<file path="src/rtl/mux4_rr_scheduler_pkg.sv">
// Shared constants, state type and helpers for the four-way round-robin
// scheduler that drives a MUX4x1 select line.
package mux_sched_pkg;

  localparam int N_REQ = 4;
  localparam int SEL_W = 2;

  typedef enum logic {
    IDLE  = 1'b0,
    GRANT = 1'b1
  } state_t;

  function automatic logic [N_REQ-1:0] to_onehot(input logic [SEL_W-1:0] idx);
    logic [N_REQ-1:0] oh;
    oh = '0;
    oh[idx] = 1'b1;
    return oh;
  endfunction

endpackage

</file>
<file path="src/rtl/mux4_rr_scheduler_if.sv">
// Requester-side bundle: enable and request lines in, grant/select/busy out.
interface mux4_rr_scheduler_if;
  import mux_sched_pkg::*;

  logic             en;
  logic [N_REQ-1:0] req;
  logic [N_REQ-1:0] grant;
  logic [SEL_W-1:0] sel;
  logic             busy;

  // Handshake: req[k] is held by requester k and means "route I[k]".
  // grant[k] with busy=1 means Y carries I[k] in that cycle; there is no ready.
  modport master (
    output en,
    output req,
    input  grant,
    input  sel,
    input  busy
  );

  modport slave (
    input  en,
    input  req,
    output grant,
    output sel,
    output busy
  );

endinterface

</file>
<file path="src/rtl/mux4_rr_scheduler_rr_pick.sv">
// Rotating priority encoder: the search begins just above 'last' and wraps,
// so 'last' itself has the lowest priority.
module rr_pick
  import mux_sched_pkg::*;
(
  input  logic [N_REQ-1:0] req,
  input  logic [SEL_W-1:0] last,
  output logic             found,
  output logic [SEL_W-1:0] idx
);

  logic [SEL_W-1:0] pos;

  // Walk from the lowest-priority offset to the highest, so the last hit wins.
  always_comb begin
    found = 1'b0;
    idx   = '0;
    pos   = '0;
    for (int i = N_REQ; i >= 1; i--) begin
      pos = last + SEL_W'(i);
      if (req[pos]) begin
        found = 1'b1;
        idx   = pos;
      end
    end
  end

endmodule

</file>
<file path="src/rtl/mux4_rr_scheduler.sv">
// Round-robin owner of a MUX4x1 channel: bounded bursts, rotation on release,
// back-to-back re-grant without an idle cycle.
module mux4_rr_scheduler
  import mux_sched_pkg::*;
#(
  parameter int HOLD_MAX = 4,
  parameter int CNT_W    = 4
) (
  input  logic                  clk,
  input  logic                  rst,
  mux4_rr_scheduler_if.slave    bus,
  output state_t                dbg_state
);

  localparam logic [CNT_W-1:0] HOLD_CNT = CNT_W'(HOLD_MAX);
  localparam logic [CNT_W-1:0] CNT_ONE  = CNT_W'(1);

  state_t           state_q, state_d;
  logic [CNT_W-1:0] cnt_q, cnt_d;
  logic [SEL_W-1:0] last_q, last_d;
  logic [SEL_W-1:0] sel_q, sel_d;
  logic [N_REQ-1:0] grant_q, grant_d;
  logic             busy_q, busy_d;

  logic [SEL_W-1:0] pick_last;
  logic             pick_found;
  logic [SEL_W-1:0] pick_idx;
  logic             rel_cond;

  // While granted, sel_q is the current owner and becomes the new pointer on release.
  assign pick_last = (state_q == GRANT) ? sel_q : last_q;

  rr_pick u_pick (
    .req   (bus.req),
    .last  (pick_last),
    .found (pick_found),
    .idx   (pick_idx)
  );

  always_ff @(posedge clk) begin
    if (rst) begin
      state_q <= IDLE;
      cnt_q   <= '0;
      last_q  <= SEL_W'(N_REQ - 1);
      sel_q   <= '0;
      grant_q <= '0;
      busy_q  <= 1'b0;
    end else begin
      state_q <= state_d;
      cnt_q   <= cnt_d;
      last_q  <= last_d;
      sel_q   <= sel_d;
      grant_q <= grant_d;
      busy_q  <= busy_d;
    end
  end

  always_comb begin
    state_d  = state_q;
    cnt_d    = cnt_q;
    last_d   = last_q;
    sel_d    = sel_q;
    grant_d  = grant_q;
    busy_d   = busy_q;
    rel_cond = 1'b0;
    case (state_q)
      IDLE: begin
        if (bus.en && pick_found) begin
          state_d = GRANT;
          grant_d = to_onehot(pick_idx);
          sel_d   = pick_idx;
          busy_d  = 1'b1;
          cnt_d   = CNT_ONE;
        end
      end
      GRANT: begin
        rel_cond = !bus.req[sel_q] || (cnt_q == HOLD_CNT) || !bus.en;
        if (rel_cond) begin
          last_d = sel_q;
          if (bus.en && pick_found) begin
            grant_d = to_onehot(pick_idx);
            sel_d   = pick_idx;
            busy_d  = 1'b1;
            cnt_d   = CNT_ONE;
          end else begin
            state_d = IDLE;
            grant_d = '0;
            busy_d  = 1'b0;
            cnt_d   = '0;
          end
        end else begin
          cnt_d = cnt_q + CNT_ONE;
        end
      end
      default: begin
        state_d = IDLE;
        grant_d = '0;
        busy_d  = 1'b0;
        cnt_d   = '0;
      end
    endcase
  end

  assign bus.grant = grant_q;
  assign bus.sel   = sel_q;
  assign bus.busy  = busy_q;
  assign dbg_state = state_q;

endmodule

</file>
<file path="src/flat_wrapper.sv">
// flat-port wrapper written by rule: the top's interface ports become plain ports
module mux4_rr_scheduler_flat import mux_sched_pkg::*;
#(
  parameter int HOLD_MAX = 4,
  parameter int CNT_W    = 4
)
  (clk, rst, dbg_state, bus_en, bus_req, bus_grant, bus_sel, bus_busy);
  mux4_rr_scheduler_if bus_i ();
  input  logic clk;
  input  logic rst;
  output state_t dbg_state;
  input wire logic [$bits(bus_i.en)-1:0] bus_en;
  input wire logic [$bits(bus_i.req)-1:0] bus_req;
  output wire logic [$bits(bus_i.grant)-1:0] bus_grant;
  output wire logic [$bits(bus_i.sel)-1:0] bus_sel;
  output wire logic [$bits(bus_i.busy)-1:0] bus_busy;
  assign bus_i.en = bus_en;
  assign bus_i.req = bus_req;
  assign bus_grant = bus_i.grant;
  assign bus_sel = bus_i.sel;
  assign bus_busy = bus_i.busy;
  mux4_rr_scheduler #(.HOLD_MAX(HOLD_MAX), .CNT_W(CNT_W)) u_core (.clk(clk), .rst(rst), .bus(bus_i), .dbg_state(dbg_state));
endmodule
</file>
<file path="config.mk">
export PLATFORM = ihp-sg13g2
export DESIGN_NAME = mux4_rr_scheduler_flat
export DESIGN_NICKNAME = d
export VERILOG_FILES = /design/src/rtl/mux4_rr_scheduler_pkg.sv /design/src/rtl/mux4_rr_scheduler_if.sv /design/src/rtl/mux4_rr_scheduler_rr_pick.sv /design/src/rtl/mux4_rr_scheduler.sv /design/src/flat_wrapper.sv
export SDC_FILE = /design/constraint.sdc
export NUM_CORES = 1
export LEC_CHECK = 0
export ABC_AREA = 1
export BUFFER_PORTS_ARGS = -buffer_cell sg13g2_buf_2
export CAP_MARGIN = 10
export CORE_AREA = 18 18 81 84
export DETAILED_ROUTE_END_ITERATION = 12
export DIE_AREA = 0 0 99 102
export PLACE_DENSITY = 0.68
export SLEW_MARGIN = 20
export SYNTH_ARGS = -nofsm -noshare
export SYNTH_HDL_FRONTEND = slang
export SYNTH_SLANG_ARGS = --single-unit
</file>
<file path="constraint.sdc">
create_clock -name clk -period 1.16 [get_ports clk]
set_clock_uncertainty 0.1 [all_clocks]
set_input_delay 0.232 -clock clk [delete_from_list [all_inputs] [get_ports clk]]
set_output_delay 0.232 -clock clk [all_outputs]
set_load 0.01 [all_outputs]
</file>
Word level (Yosys, flattened, before mapping)
Cells that the tools add are included.

Flip-flop bits (word level): 14. Input port bits: 7. Output and inout port bits: 8. Word-level logic and storage cells: 67.

Add/sub/neg operators: 4. Magnitude comparators: 7. Eq/ne operators: 3. Mux-type cells: 38. Bitwise operators: 1. Reductions and logical operators: 8.

Operators with widths (count): 2-to-1 mux 4 bit (5); less-than comparator 2 x 3 -> 1 bit (second input constant) (6); case mux 4 bit (2 select lines) (2); 2-to-1 mux 1 bit (15); 2-to-1 mux 2 bit (7); binary-select mux 1 bit (select 2 bit) (5); adder 2 bit (second input constant) (2); adder 4 x 1 -> 4 bit (second input constant) (1); equality test 4 x 3 -> 1 bit (second input constant) (1); case mux 1 bit (2 select lines) (2); case mux 2 bit (2 select lines) (1); AND reduction 2 bit (2); adder 2 x 1 -> 2 bit (second input constant) (1); demux 1 bit (select 2 bit) (1); >= comparator 2 x 1 -> 1 bit (second input constant) (1); logical AND 1 bit (2); zero test 1 bit (2); logical OR 1 bit (2); inequality test 2 x 1 -> 1 bit (second input constant) (1); inequality test 2 bit (second input constant) (1); NOT 1 bit (1).

Depth between registers and ports, before layout
Gate-level depths: netlist of the first run.

Depth after elaboration: 14. Mapped depth: 13. Mapped depth without buffers: 13.

By module
A second synthesis of the first run with hierarchy kept.

Cells, all modules: 144. Area total of the unflattened synthesis: 1787.1 um^2.

Modules (own cells, without submodules): mux4_rr_scheduler (instances 1, cells each 105, area each 1449.7 um^2, seq. area each 685.8 um^2); rr_pick (instances 1, cells each 39, area each 337.4 um^2, seq. area each 0.0 um^2).

Worst setup path after synthesis of the first run
Ideal clock, no wire load.

Path type: reg2reg. From: register u_core.state_q (netlist: u_core.dbg_state). To: register u_core.grant_q[0] (netlist: u_core.bus.grant[0]). Setup time: 0.117 ns. Arrival time: 1.008 ns. Data required time: 0.943 ns. Slack: -0.065 ns. Stages on the path, launching flop included: 13. Path buffers: 0. Clock period less this slack: 1.225 ns. Path through: dfrbpq_1 nand2_2 nand2_2 nor2_1 nor2_2 nor2_2 nor2_1 nand2_2 nand2_2 nand2_1 nand2_2 nand3_1 nand2_1.

Cells in the longest elaborated chain, start to end: 14. Elaborated cells between the ends (all ways): 34. Those cells by class: 3 x add/sub; 2 x order compare; 2 x eq/ne; 23 x mux; 1 x bitwise; 3 x reduce/logical.

RTL lines: start: declaration (line mux4_rr_scheduler.sv:18) `state_t state_q, state_d;`; start signal: assignment (line mux4_rr_scheduler.sv:49) `state_q <= state_d;`; 2-to-1 mux 2 bit (line mux4_rr_scheduler.sv:31) `assign pick_last = (state_q == GRANT) ? sel_q : last_q;`; adder 2 bit / binary-select mux 1 bit (select 2 bit) (equally long branches) (line mux4_rr_scheduler_rr_pick.sv:20, mux4_rr_scheduler_rr_pick.sv:21); binary-select mux 1 bit (select 2 bit) / 2-to-1 mux 1 bit (equally long branches) (line mux4_rr_scheduler_rr_pick.sv:21) `if (req[pos]) begin`; 2-to-1 mux 1 bit (not written as such) / 2-to-1 mux 2 bit (equally long branches) (line mux4_rr_scheduler_rr_pick.sv:21); 2-to-1 mux 2 bit (3 in series) (line mux4_rr_scheduler_rr_pick.sv:21); less-than comparator 2 x 3 -> 1 bit (not written as such) / >= comparator 2 x 1 -> 1 bit (equally long branches) (line mux4_rr_scheduler_pkg.sv:16) `oh[idx] = 1'b1;`; logical AND 1 bit (not written as such) (line mux4_rr_scheduler_pkg.sv:16); 2-to-1 mux 1 bit (not written as such) (line mux4_rr_scheduler_pkg.sv:16); demux 1 bit (select 2 bit) (line mux4_rr_scheduler_pkg.sv:16); 2-to-1 mux 4 bit (line mux4_rr_scheduler.sv:80) `if (bus.en && pick_found) begin`; 2-to-1 mux 4 bit (line mux4_rr_scheduler.sv:78) `if (rel_cond) begin`; case mux 4 bit (2 select lines) (line mux4_rr_scheduler.sv:66) `case (state_q)`; end signal: assignment (line mux4_rr_scheduler.sv:53) `grant_q <= grant_d;`; end: declaration (line mux4_rr_scheduler.sv:22) `logic [N_REQ-1:0] grant_q, grant_d;`.

Several ways; a longest one is shown, not always the timed one. The select of a mux whose other input is x is not followed. A chain may end at the register's enable or synchronous reset.

Final worst setup path of the first run
From: register u_core.state_q (netlist: u_core.dbg_state). To: register u_core.grant_q[2] (netlist: u_core.bus.grant[2]).

The elaborated chain is that of the path after synthesis.

==> results of run 1 <==
worst register-to-register path, stage by stage, from the launching register on:
cell and delay, ns:
sg13g2_dfrbpq_2 0.27, sg13g2_nand2_2 0.08, sg13g2_nand2_2 0.05, sg13g2_buf_4 0.10, sg13g2_nor2_2 0.03, sg13g2_nor2_2 0.09
sg13g2_nor2_2 0.07, sg13g2_nor2_2 0.06, sg13g2_nand2_2 0.07, sg13g2_nand2_2 0.05, sg13g2_nand2_2 0.05, sg13g2_nand2_2 0.05
sg13g2_nand3_1 0.10, sg13g2_nand2_1 0.04
cell families after synthesis:
logic type	count (synthesis)	share of synthesized area
AND/OR/NAND/NOR	93	0.4444
AO/OA/AOI/OAI	18	0.09891
buffers and inverters	18	0.06289
flip-flops	14	0.3897
other	1	0.004124
layer usage:
layer,vias up,share of wire
Metal1,608,-
Metal2,505,0.63
Metal3,43,0.32
Metal4,0,0.049
Metal5,-,0
area by class of cell:
type | count | area share
clock buffers | 3 | 0.01104
multi-input cells | 111 | 0.4319
flip-flops and latches | 14 | 0.2796
inverters | 18 | 0.04856
repair buffers | 57 | 0.1876
tie cells | 14 | 0.04121
Yosys cell counts:
cell type,n
sg13g2_nor2_2,5
sg13g2_inv_8,1
sg13g2_a21oi_2,1
sg13g2_nand2_2,11
sg13g2_nor2b_1,1
sg13g2_tiehi,1
sg13g2_inv_1,17
sg13g2_nand3_1,14
sg13g2_nand3b_1,1
sg13g2_o21ai_1,7
sg13g2_a21oi_1,7
sg13g2_nand2b_2,1
sg13g2_a22oi_1,3
sg13g2_nand2_1,46
sg13g2_nand4_1,2
sg13g2_nor2_1,11
sg13g2_dfrbpq_1,14
sg13g2_nor3_1,1
power by group through the flow:
stage / sequential, mW / combinational (mW) / clock, mW
after floorplan: 0.721 / 0.169 / 0
after global placement: 0.717 / 0.275 / 0
after detailed placement: 0.718 / 0.284 / 0
after CTS: 0.703 / 0.310 / 0.152
after global routing: 0.706 / 0.389 / 0.169
final: 0.705 / 0.351 / 0.144
metrics by stage:
step | setup TNS [ns] | hold WS, ns | cell area, sq um
2_1_floorplan | 0 | 0.1585 | 1858
4_1_cts | -0.5349 | 0.1266 | 2353
6_report | -0.8897 | 0.1459 | 2466
5_1_grt | -1.816 | 0.1301 | 2466
3_3_place_gp | -1.039 | 0.1842 | 2246
3_5_place_dp | -1.298 | 0.1821 | 2246
flip-flops by register name (all words and copies together), names as in the netlist:
| name | count |
|---|---|
| u_core.bus.sel | 2 |
| u_core.bus.grant | 4 |
| u_core.dbg_state | 1 |
| u_core.bus.busy | 1 |
| u_core.last_q | 2 |
| u_core.cnt_q | 4 |
worst paths after layout:
| kind | startpoint | endpoint | slack [ns] | depth (start not counted) |
|---|---|---|---|---|
| max | u_core.dbg_state$_SDFF_PP0_ | u_core.bus.grant[2]$_SDFFE_PP0P_ | -0.17 | 13 |
| min | rst | u_core.bus.busy$_SDFFE_PP0P_ | 0.15 | 2 |
| max reg2reg | u_core.dbg_state$_SDFF_PP0_ | u_core.bus.grant[2]$_SDFFE_PP0P_ | -0.17 | 13 |
| min reg2reg | u_core.cnt_q[3]$_SDFFE_PP0P_ | u_core.cnt_q[3]$_SDFFE_PP0P_ | 0.20 | 1 |
repair_timing:
action	in CTS	in global routing
resized for setup	10	23
setup buffers	5	4
endpoints found under the setup margin	10	12
hold buffers	0	0
pin swaps	1	13
==> summary by stage, run 1 <==
Outcome
The run finished, with violations left. The checks that failed: setup timing.

Pwr
Of the total power, combinational logic draws 0.292. The internal portion of total power is 0.8823 mW. Of the total power, the clock network draws 0.120. The design draws between 1 and 1.5 mW. The analysis attributes to net switching a power of approximately 0.32 mW. Of the total power, the share spent switching nets is 0.2653. The worst supply voltage drop on vdd is about 3300 uV. The share of power burned in registers is 0.587. In this run the power density over the cells is 487.1 mW/mm^2. The leakage component of the power is approximately 110 nW.

Clock tree
The number of clock sinks seen by CTS is 14. The number of buffers between clock root and the deepest sink is 2. The insertion delay to the later sink of the worst-skew pair is 0.17 ns. TritonCTS built the clock tree. Clock tree synthesis inserted a total of 3 buffers.

In this run the number of H-tree levels came out at 1. After clock tree synthesis, the clock-pin slew on the worst setup and hold paths is ~0.07 ns. CTS placed an instance of sg13g2_buf_2 at the clock tree root.

Timing
The number of endpoints with negative hold slack in the final report came to 0. The top achievable clock speed is ~0.75 GHz. At the pin with the least slew margin, the transition time is 0.1755 ns.

Setup violations remaining at the end of the flow were counted as 9. Setup repair after global routing could not meet its margin everywhere. The final critical delay including setup and external delays is 1.329 ns.

The relative slew slack is 0.9300. Dividing the final minimum period by the clock period gives 1.145. The final worst-path setup slack is -0.1687 ns. The count of pins over their slew limit came to 0.

The number of max-fanout violations in the final report is 0.

Floorplanning
The inserted tap cell count is 0. The initial utilization of the core area, before any placement, comes to 0.4389. The floorplan step defined a die boundary enclosing 0.01010 sq mm. The die span in x is 99 um. The die is around 100 um tall. During I/O placement, the number of pins put on the boundary was 15. After floorplanning, the core was divided into 17 placement rows. The area of the placeable core is around 0.004 sq mm.

Cells and area
The number of fill cells is 236. Once layout is complete, the utilization of the core stands at 0.6149. The library cells used most frequently in the layout, excluding fill and tap cells, are sg13g2_buf_1 (39), sg13g2_nand2_1 (31), sg13g2_nand2_2 (26), sg13g2_buf_2 (18). The final instance count without filler cells is 217. The final net count is 226. The synthesis-to-layout area growth is 40.10%. The sequential standard cell area is 689.5 sq um.

The number of antenna diodes in the final layout is 0. In the final layout, the share of cells above drive strength 1 is 0.3272. The library cell used most frequently in the layout, excluding fill and tap cells, is sg13g2_buf_1. The area of the multi-input gates is 0.001065 sq mm.

Drt
For this run, design rule violations remaining after detail routing come to 0. The detail-routed net length per standard cell is about 18 um. After detailed routing, the Metal3 layer carries 1253 um of wire. After detailed routing, the number of vias per cell comes to between 5 and 6. The total length of routed wires is about 3900 um. The total length of routed Metal4 wires is 188 um. The length of the first detailed-routing pass in iterations is 4. After detailed routing, the wire length on Metal2 is 2418 um. Once detail routing completed, the nets flagged for antenna violations numbered 0.

The final route contains 1,156 vias. The number of design-rule violations left by the first detailed-router iteration is 120.

Synthesis
The share of the Yosys chip area taken by registers is 0.3897. Synthesis instantiated 18 different standard cells from the library. The fraction of synthesized cell area taken by the top area cell type is 0.3897.

The synthesized netlist occupies a cell area of 0.001760 sq mm. The synthesized design spends more area on one cell type than any other, namely sg13g2_dfrbpq_1. Yosys attributes the largest share of cell area to sg13g2_dfrbpq_1 (39%), sg13g2_nand2_1 (19%), sg13g2_nand3_1 (7.2%), sg13g2_nand2_2 (6.8%), sg13g2_inv_1 (5.3%).

Counting every instance in the synthesized netlist gives 144. Dividing the synthesized area by the synthesized cell count gives 12.22 sq um. In this run, synthesis produced a sequential element count of 14. For this run, the number of Yosys warnings is 1.

Critical path
The slowest stage of the critical path is the sg13g2_dfrbpq_2 cell. The worst setup path is of the reg -> reg kind. The arrival time at the worst endpoint is 1.29 ns. Walking the worst path, the cells encountered are nand2_2 -> nand2_2 -> buf_4 -> nor2_2 -> nor2_2 -> nor2_2 -> nor2_2 -> nand2_2 -> nand2_2 -> nand2_2 -> nand2_2 -> nand3_1 -> nand2_1. The family with the most delay on the worst path is simple AND/OR/NAND/NOR gates. The sort of element at the end of the critical path is a flop. The buffering stage count on the worst path with inverters included is 1. The type of element launching the critical path is a flop. On the worst path, the slowest cell contributes a delay of 0.27 ns. The worst-path maximum fanout is 6. In this design, the critical path's most frequently occurring cell is sg13g2_nand2_2.

The data required time at the worst endpoint is 1.12 ns.

Place
The post-placement cell count is 206. Buffers placed on the I/O ports in this run total 14. The minimum setup slack after placement is -0.1484 ns. After legalization and detailed placement, the total HPWL measured about 2900 um. The placer's final routability congestion estimate is 0.4560.

Hold path
The path class of the tightest hold or removal check is in -> reg.

GRT
Entering global routing, the biggest net connects 9 pins. The number of global-route vias before repair is 1,077. The initial antenna violation count is 0. The first-pass GRT wire length is just over 6000 um.

For this run, global-route usage on Metal2 was measured as 0.1533. In the global route stage, overall resource usage came out at 0.05444. For this run, global-route usage on Metal3 was measured as 0.06949. The Metal4 track demand over resource is 0.004231. Summed over all layers, the global routing overflow is 0.

After global routing, the most crowded layer is Metal2.

Job
The tool flagged a number of max-cap violations equal to 0.
(Power assumes the default switching activity.)
==> inputs of run 2 (changes only) <==
ABC_AREA = unset   (was 1)
PLACE_DENSITY = unset   (was 0.68)
==> summary by stage, run 2 <==
Synthesis
The part of the Yosys area used for sequential elements is 0.4633 (+0.07354). The simple-gate share of the synthesized area was 0.2537 (-0.1907). In the synthesized netlist the dominant register cell turns out to be sg13g2_dfrbpq_1. Yosys attributes the largest share of cell area to sg13g2_dfrbpq_1 (46%), sg13g2_o21ai_1 (8.0%), sg13g2_mux2_1 (6.1%), sg13g2_nand3b_1 (4.3%), sg13g2_a21oi_1 (4.3%). The synthesized area divided by synthesized cell count is 15.26 sq um (+25%).

The dominant combinational cell family by area after synthesis is simple AND/OR/NAND/NOR gates. The XOR/XNOR share of the synthesized area is 0 (unchanged). The synthesized instance count is 97 (-33%). The number of distinct library cell variants in the gate-level netlist after synthesis is 23 (+5). The cell type with the highest aggregate area in the netlist is sg13g2_dfrbpq_1. The commonest cells after synthesis are sg13g2_dfrbpq_1 (14), sg13g2_o21ai_1 (13), sg13g2_inv_1 (9). The share of the synthesized area in compound gates (AO/OA/AOI/OAI) is 0.1654 (+0.06649). The summed instance area of the synthesized netlist is 0.001481 sq mm (-16%). The post-synthesis register bit count is 14 (unchanged). Among all cell types in the netlist, the one instantiated most often is sg13g2_dfrbpq_1. The Yosys warning count is 1 (unchanged). The mux contribution to synthesized area was 0.07476 (+0.07476). The fraction of synthesized cell area taken by the top area cell type was 0.4633 (+0.07354).

Timing
The top achievable clock speed is 0.8332 GHz (+11%). The number of endpoints with negative hold slack in the final report is 0 (unchanged). The number of max-fanout violations in the final report was 0 (unchanged). The count of pins over their slew limit is 0 (unchanged). Setup repair after global routing could not meet its margin everywhere.

The share of the clock period used by the worst path after layout is 1.035 (-0.1107). The post-route worst hold slack was 0.1593 ns (+0.01341 ns). The final worst-path setup slack is -0.04024 ns (+0.1285 ns). The final critical delay including setup and external delays is 1.200 ns (-0.1285 ns). The relative slew slack is 0.9167 (-0.01330).

The final setup violation count is 10 (+1). The transition time at the pin with the least slew margin came to 0.2088 ns (+0.03335 ns).

Clock tree
The insertion delay to the later sink of the worst-skew pair came to 0.17 ns (about the same). The number of buffers between clock root and the deepest sink is 2 (unchanged). TritonCTS built the clock tree. The number of buffers created by CTS is 3 (unchanged). The number of levels in the clock H-tree is 1 (unchanged). The number of buffers added to fix hold violations after cts is 0 (unchanged). The number of clock sinks seen by CTS is 14 (unchanged).

The clock transition at the register clock pins on the worst setup and hold paths after CTS is 0.08 ns (about the same). The buffer type at the clock tree root is sg13g2_buf_2.

Pwr
The total power after layout is 1.033 mW (-14%). The total power divided by cell area is 493.7 mW/mm^2 (+1.4%). The leakage component of the power is 128.6 nW (+21%).

The worst supply voltage drop on vdd is 1435 uV (-56%).

Critical path
The data required time at the worst endpoint is 1.12 ns (about the same). The arrival time at the worst endpoint is 1.16 ns (-0.13 ns). The worst-path maximum fanout is 4 (-2). The delay of the slowest cell on the worst path is 0.23 ns (-0.04 ns). The setup slack of the most critical reg-to-reg path is -0.04 ns (+0.13 ns). The type of element launching the critical path is a flop. The buffering stage count on the worst path with inverters included came to 2 (+1). Traced cell by cell, the critical path runs through mux2_1 -> a22oi_1 -> buf_2 -> buf_1 -> o21ai_1 -> a21o_1 -> a21oi_1. The worst setup path is captured at a flop.

The family with the most delay on the worst path is compound AO/OA/AOI/OAI gates. By startpoint and endpoint, the worst setup path is classified as reg -> reg. The cell with the largest stage delay on the worst path is sg13g2_dfrbpq_2.

Cells and area
The area of the multi-input gates is 783.8 sq um (-26%). From synthesis to final layout, the design area changed by 41.30%. The share of cells above drive strength 1 is 0.2393 (-0.08793).

The number of inserted diodes is 0 (unchanged). The number of fill cells was 243 (+3.0%). Leaving out fill and tap cells, the most frequent cell in the layout is sg13g2_buf_1. The utilization after layout is 0.5217 (-0.09321).

In the layout the commonest cells are sg13g2_buf_1 (28), sg13g2_buf_2 (24), sg13g2_tiehi (14), sg13g2_o21ai_1 (13), sg13g2_dfrbpq_1 (12). The final instance count without filler cells is 163 (-25%). The sequential standard cell area is 689.5 sq um (unchanged).

The final net count is 172 (-24%).

Floorplanning
The number of placement rows came to 17 (unchanged). The die span in x came to 99 um (unchanged). The area of the placeable core is 0.004010 sq mm (unchanged). The overall die height is 102 um (unchanged). The effective utilization at floorplan came to 0.3692 (-0.06968).

The area of the die came to 0.01010 sq mm (unchanged). The total I/O pin count is 15 (unchanged). The inserted tap cell count came to 0 (unchanged).

Drt
The number of vias per cell came to 5.147 (-3.4%). The number of remaining DRC errors came to 0 (unchanged). The length of the first detailed-routing pass in iterations is 3 (-1). The total vias in the final route is 839 (-27%). The total length of routed wires is 2834 um (-27%).

The number of design-rule violations left by the first detailed-router iteration is 62 (-48%). The detail-routed net length per standard cell is 17.39 um (-2.3%). The number of routed nets with antenna violations is 0 (unchanged).

Hold path
The classification of the worst-slack hold path is in -> reg.

Place
The placer's final routability congestion estimate came to 0.4355 (-4.5%). The port buffer count came to 14 (unchanged). The post-placement cell count is 155 (-25%). The post-detailed-placement half-perimeter wirelength came to 2254 um (-23%). The minimum setup slack after placement is -0.1197 ns (+0.02873 ns).

GRT
The global route total overflow is 0 (unchanged). The first-pass GRT wire length is 4932 um (-20%). The aggregate global-route resource usage is 0.04224 (-0.01220).

The maximum number of pins on one net before global-route repair is 9 (unchanged). The initial antenna violation count came to 0 (unchanged). The number of global-route vias before repair is 866 (-20%).

Outcome
The run finished, with violations left. The checks that failed: setup timing.

Job
The number of maximum-capacitance constraint violations is 0 (unchanged).
==> run 2: changes by cell type after synthesis, moves of 5 or more <==
| cell | previous run | this run |
|---|---|---|
| sg13g2_nand2_1 | 46 | 6 |
| sg13g2_nand3_1 | 14 | 1 |
| sg13g2_nand2_2 | 11 | 0 |
| sg13g2_inv_1 | 17 | 9 |
| sg13g2_o21ai_1 | 7 | 13 |
| sg13g2_mux2_1 | 0 | 5 |
| sg13g2_nand2b_1 | 0 | 5 |
==> run 2: worst paths after layout <==
check | to | depth (start not counted) | startpoint
max reg2reg | u_core.bus.sel[0]$_SDFFE_PP0P_ | 7 | u_core.bus.sel[0]$_SDFFE_PP0P_
min reg2reg | u_core.bus.busy$_SDFFE_PP0P_ | 2 | u_core.bus.busy$_SDFFE_PP0P_
min | u_core.dbg_state$_SDFF_PP0_ | 2 | rst
max | u_core.bus.sel[0]$_SDFFE_PP0P_ | 7 | u_core.bus.sel[0]$_SDFFE_PP0P_
==> run 2: worst reg2reg max path, delay by kind of cell (launching register included) <==
kind / cells / stage delay [ns]
compound gates: 4 / 0.39
mux: 1 / 0.16
buf+inv: 2 / 0.19
flops: 1 / 0.23
==> run 2: cell families (layout without fill, tap and decap cells) <==
kind of cell	count (synthesis)	in the layout
AOI/OAI and AO/OA	25	25
buffers and inverters	10	63
DFF	14	14
muxes	6	6
other	1	14
and+or+nand+nor	41	41
==> run 2: repair_timing <==
| item | CTS | global route |
|---|---|---|
| endpoints found under the setup margin | 11 | 13 |
| gates resized for setup | 3 | 12 |
| setup buffers | 4 | 1 |
| pin swaps | 7 | 11 |
==> run 2: layout make-up <==
| cell class | instances | share of cell area |
|---|---|---|
| clock buffer | 3 | 0.01301 |
| inverter | 9 | 0.02342 |
| multi-input combinational | 72 | 0.3747 |
| sequential | 14 | 0.3296 |
| tie | 14 | 0.04857 |
| timing repair buffer | 51 | 0.2108 |
==> run 2: per-layer routing <==
| layer | GRT usage | routed length, um |
|---|---|---|
| Metal2 | 0.1185 | 1718 |
| Metal3 | 0.05686 | 1076 |
| Metal4 | 0 | 39 |
| Metal5 | 0 | 0 |
==> run 2: report_power, final <==
group / internal (mW) / switching [mW]
Clock: 0.0522 / 0.0924
Sequential: 0.675 / 0.0117
Combinational: 0.103 / 0.0986
==> run 2: through the flow <==
stage                     setup TNS, ns  area [sq um]
after floorplan                -0.09918          1579
after global placement          -0.9044          1934
after detailed placement        -0.9414          1934
after CTS                       -0.2697          2019
after global routing             -1.130          2092
final                           -0.2324          2092
==> inputs of run 3 (changes only) <==
RECOVER_POWER = 25   (was unset)
==> summary by stage, run 3 (synthesis results as in run 2) <==
Pwr
The worst supply voltage drop on vdd is 1435 uV (unchanged). The total power after layout is 1.032 mW (about the same). The leakage component of the power is 128.5 nW (-0.12%). The total power divided by cell area is 494.2 mW/mm^2 (about the same).

Cells and area
The final instance count without filler cells is 163 (unchanged). The share of cells above drive strength 1 was 0.2270 (-0.01227). The library cell used most frequently in the layout, excluding fill and tap cells, is sg13g2_buf_1. The library cells used most frequently in the layout, excluding fill and tap cells, are sg13g2_buf_1 (30), sg13g2_buf_2 (22), sg13g2_tiehi (14), sg13g2_o21ai_1 (13), sg13g2_dfrbpq_1 (12). The synthesis-to-layout area growth is 41.05%.

The sequential standard cell area came to 689.5 sq um (unchanged). The final net count is 172 (unchanged). The number of inserted diodes is 0 (unchanged).

The area of the multi-input gates was 783.8 sq um (unchanged). The number of fill cells is 243 (unchanged).

Critical path
The buffering stage count on the worst path with inverters included is 2 (unchanged). The family with the most delay on the worst path is compound AO/OA/AOI/OAI gates. In this run the critical register-to-register path is launched from u_core.bus.sel[0]$_SDFFE_PP0P_. The sort of element at the end of the critical path is a flop. The setup slack of the most critical reg-to-reg path is -0.04 ns (about the same). The delay of the slowest cell on the worst path came to 0.23 ns (about the same). The logic depth of the worst register-to-register path is 7 (unchanged).

The data required time at the worst endpoint is 1.12 ns (about the same). The critical path start-end classification is reg -> reg. The worst-path maximum fanout came to 4 (unchanged). The worst register-to-register path ends at u_core.bus.sel[0]$_SDFFE_PP0P_. The number of gates on the worst path with buffers counted was 7 (unchanged).

The arrival time at the worst endpoint came to 1.16 ns (about the same). The critical path starts at u_core.bus.sel[0]$_SDFFE_PP0P_. The worst setup path is launched from a flop. The most critical setup path has its endpoint at u_core.bus.sel[0]$_SDFFE_PP0P_. The critical path goes through mux2_1 -> a22oi_1 -> buf_2 -> buf_1 -> o21ai_1 -> a21o_1 -> a21oi_1. For this design, the slowest cell found on the critical path is sg13g2_dfrbpq_2.

Drt
The number of remaining DRC errors is 0 (unchanged). The number of routed nets with antenna violations is 0 (unchanged). The number of design-rule violations left by the first detailed-router iteration came to 63 (+1.6%). The detail-routed net length per standard cell is 17.40 um (about the same). The total vias in the final route was 838 (-0.12%). The length of the first detailed-routing pass in iterations is 3 (unchanged). The number of vias per cell is 5.141 (-0.12%).

The total length of routed wires is 2836 um (about the same).

Timing
The transition time at the pin with the least slew margin came to 0.2088 ns (+0.00002003 ns). The final critical delay including setup and external delays came to 1.200 ns (+0.000005100 ns). The relative slew slack came to 0.9167 (about the same).

The number of max-fanout violations in the final report came to 0 (unchanged). The final worst-path setup slack came to -0.04024 ns (-0.000005100 ns). The count of pins over their slew limit is 0 (unchanged). The final setup violation count was 10 (unchanged). The number of endpoints with negative hold slack in the final report is 0 (unchanged). Setup repair after global routing could not meet its margin everywhere.

The share of the clock period used by the worst path after layout is 1.035 (about the same). The top achievable clock speed is 0.8332 GHz (about the same).

Place
The post-detailed-placement half-perimeter wirelength was 2254 um (unchanged). The port buffer count is 14 (unchanged). The post-placement cell count is 155 (unchanged). The placer's final routability congestion estimate is 0.4355 (unchanged).

Clock tree
The insertion delay to the later sink of the worst-skew pair was 0.17 ns (about the same). The buffer type at the clock tree root is sg13g2_buf_2. The number of buffers created by CTS is 3 (unchanged). The number of buffers between clock root and the deepest sink is 2 (unchanged). The clock transition at the register clock pins on the worst setup and hold paths after CTS was 0.08 ns (about the same). The number of buffers added to fix hold violations after cts is 0 (unchanged). The number of levels in the clock H-tree was 1 (unchanged). The number of clock sinks seen by CTS is 14 (unchanged). TritonCTS built the clock tree.

Floorplanning
The total I/O pin count is 15 (unchanged). The area of the die is 0.01010 sq mm (unchanged). The inserted tap cell count came to 0 (unchanged). The area of the placeable core is 0.004010 sq mm (unchanged). The effective utilization at floorplan is 0.3692 (unchanged). The die span in x is 99 um (unchanged). The number of placement rows was 17 (unchanged). The overall die height was 102 um (unchanged).

Hold path
The classification of the worst-slack hold path is in -> reg. The origin of the worst min-delay path is rst.

GRT
The global route total overflow is 0 (unchanged). The maximum number of pins on one net before global-route repair was 9 (unchanged). The aggregate global-route resource usage is 0.04224 (unchanged). The number of global-route vias before repair is 866 (unchanged).

The initial antenna violation count came to 0 (unchanged). The first-pass GRT wire length is 4932 um (unchanged).

Job
The number of maximum-capacitance constraint violations was 0 (unchanged).

Outcome
The final reports fail on setup timing. The flow ran to the end, but the final reports show violations.
-- run 3: changes by cell type in the layout (fill, tap and decap cells not counted) --
| cell | previous run | this run |
|---|---|---|
| sg13g2_buf_1 | 28 | 30 |
| sg13g2_buf_2 | 24 | 22 |
-- run 3: final cells by class --
type / instances / area share
repair buffers: 51 / 0.2094
inverters: 9 / 0.02346
flip-flops and latches: 14 / 0.3301
tie cells: 14 / 0.04865
multi-input cells: 72 / 0.3753
clock buffers: 3 / 0.01303
-- run 3: power by group --
group	switching (mW)	total (mW)	internal (mW)
clock	0.0924	0.145	0.0522
sequential	0.0116	0.687	0.675
combinational	0.0986	0.200	0.102
total	0.203	1.03	0.829
-- run 3: timing repair --
action / 4_1_cts / 5_1_grt
gates resized for setup: 3 / 12
pin swaps: 7 / 11
setup buffers: 4 / 1
endpoints found under the setup margin: 11 / 13
-- run 3: worst min path at each step --
stage                                            end  slack [ns]  cells past startpoint
floorplan               u_core.cnt_q[3]$_SDFFE_PP0P_        0.18                      2
detailed placement  u_core.bus.grant[1]$_SDFFE_PP0P_        0.19                      2
finish                   u_core.dbg_state$_SDFF_PP0_        0.16                      2
CTS                      u_core.dbg_state$_SDFF_PP0_        0.15                      2
global route             u_core.dbg_state$_SDFF_PP0_        0.16                      2
global placement        u_core.bus.busy$_SDFFE_PP0P_        0.19                      2
-- run 3: per-stage QoR --
step / utilization / setup WS (ns) / area, sq um / TNS (ns) / hold slack, ns
finish: 0.5208 / -0.04024 / 2088 / -0.2327 / 0.1588
global route: 0.5208 / -0.1277 / 2088 / -1.130 / 0.1559
CTS: 0.5036 / -0.06686 / 2019 / -0.2697 / 0.1459
detailed placement: 0.4824 / -0.1197 / 1934 / -0.9414 / 0.1933
global placement: 0.4824 / -0.1212 / 1934 / -0.9044 / 0.1873
floorplan: - / -0.03579 / 1579 / -0.09918 / 0.1777
-- run 3: metal layers --
| metal | wire, um | GRT usage | vias up |
|---|---|---|---|
| Metal5 | 0 | 0 | - |
| Metal4 | 39 | 0 | 0 |
| Metal3 | 1079 | 0.05686 | 4 |
| Metal2 | 1717 | 0.1185 | 369 |
| Metal1 | - | - | 465 |
-- run 3: worst reg2reg max path, stage delays in order (launching register included) --
cell	delay (ns)
sg13g2_dfrbpq_2	0.23
sg13g2_mux2_1	0.16
sg13g2_a22oi_1	0.08
sg13g2_buf_2	0.12
sg13g2_buf_1	0.07
sg13g2_o21ai_1	0.10
sg13g2_a21o_1	0.15
sg13g2_a21oi_1	0.06
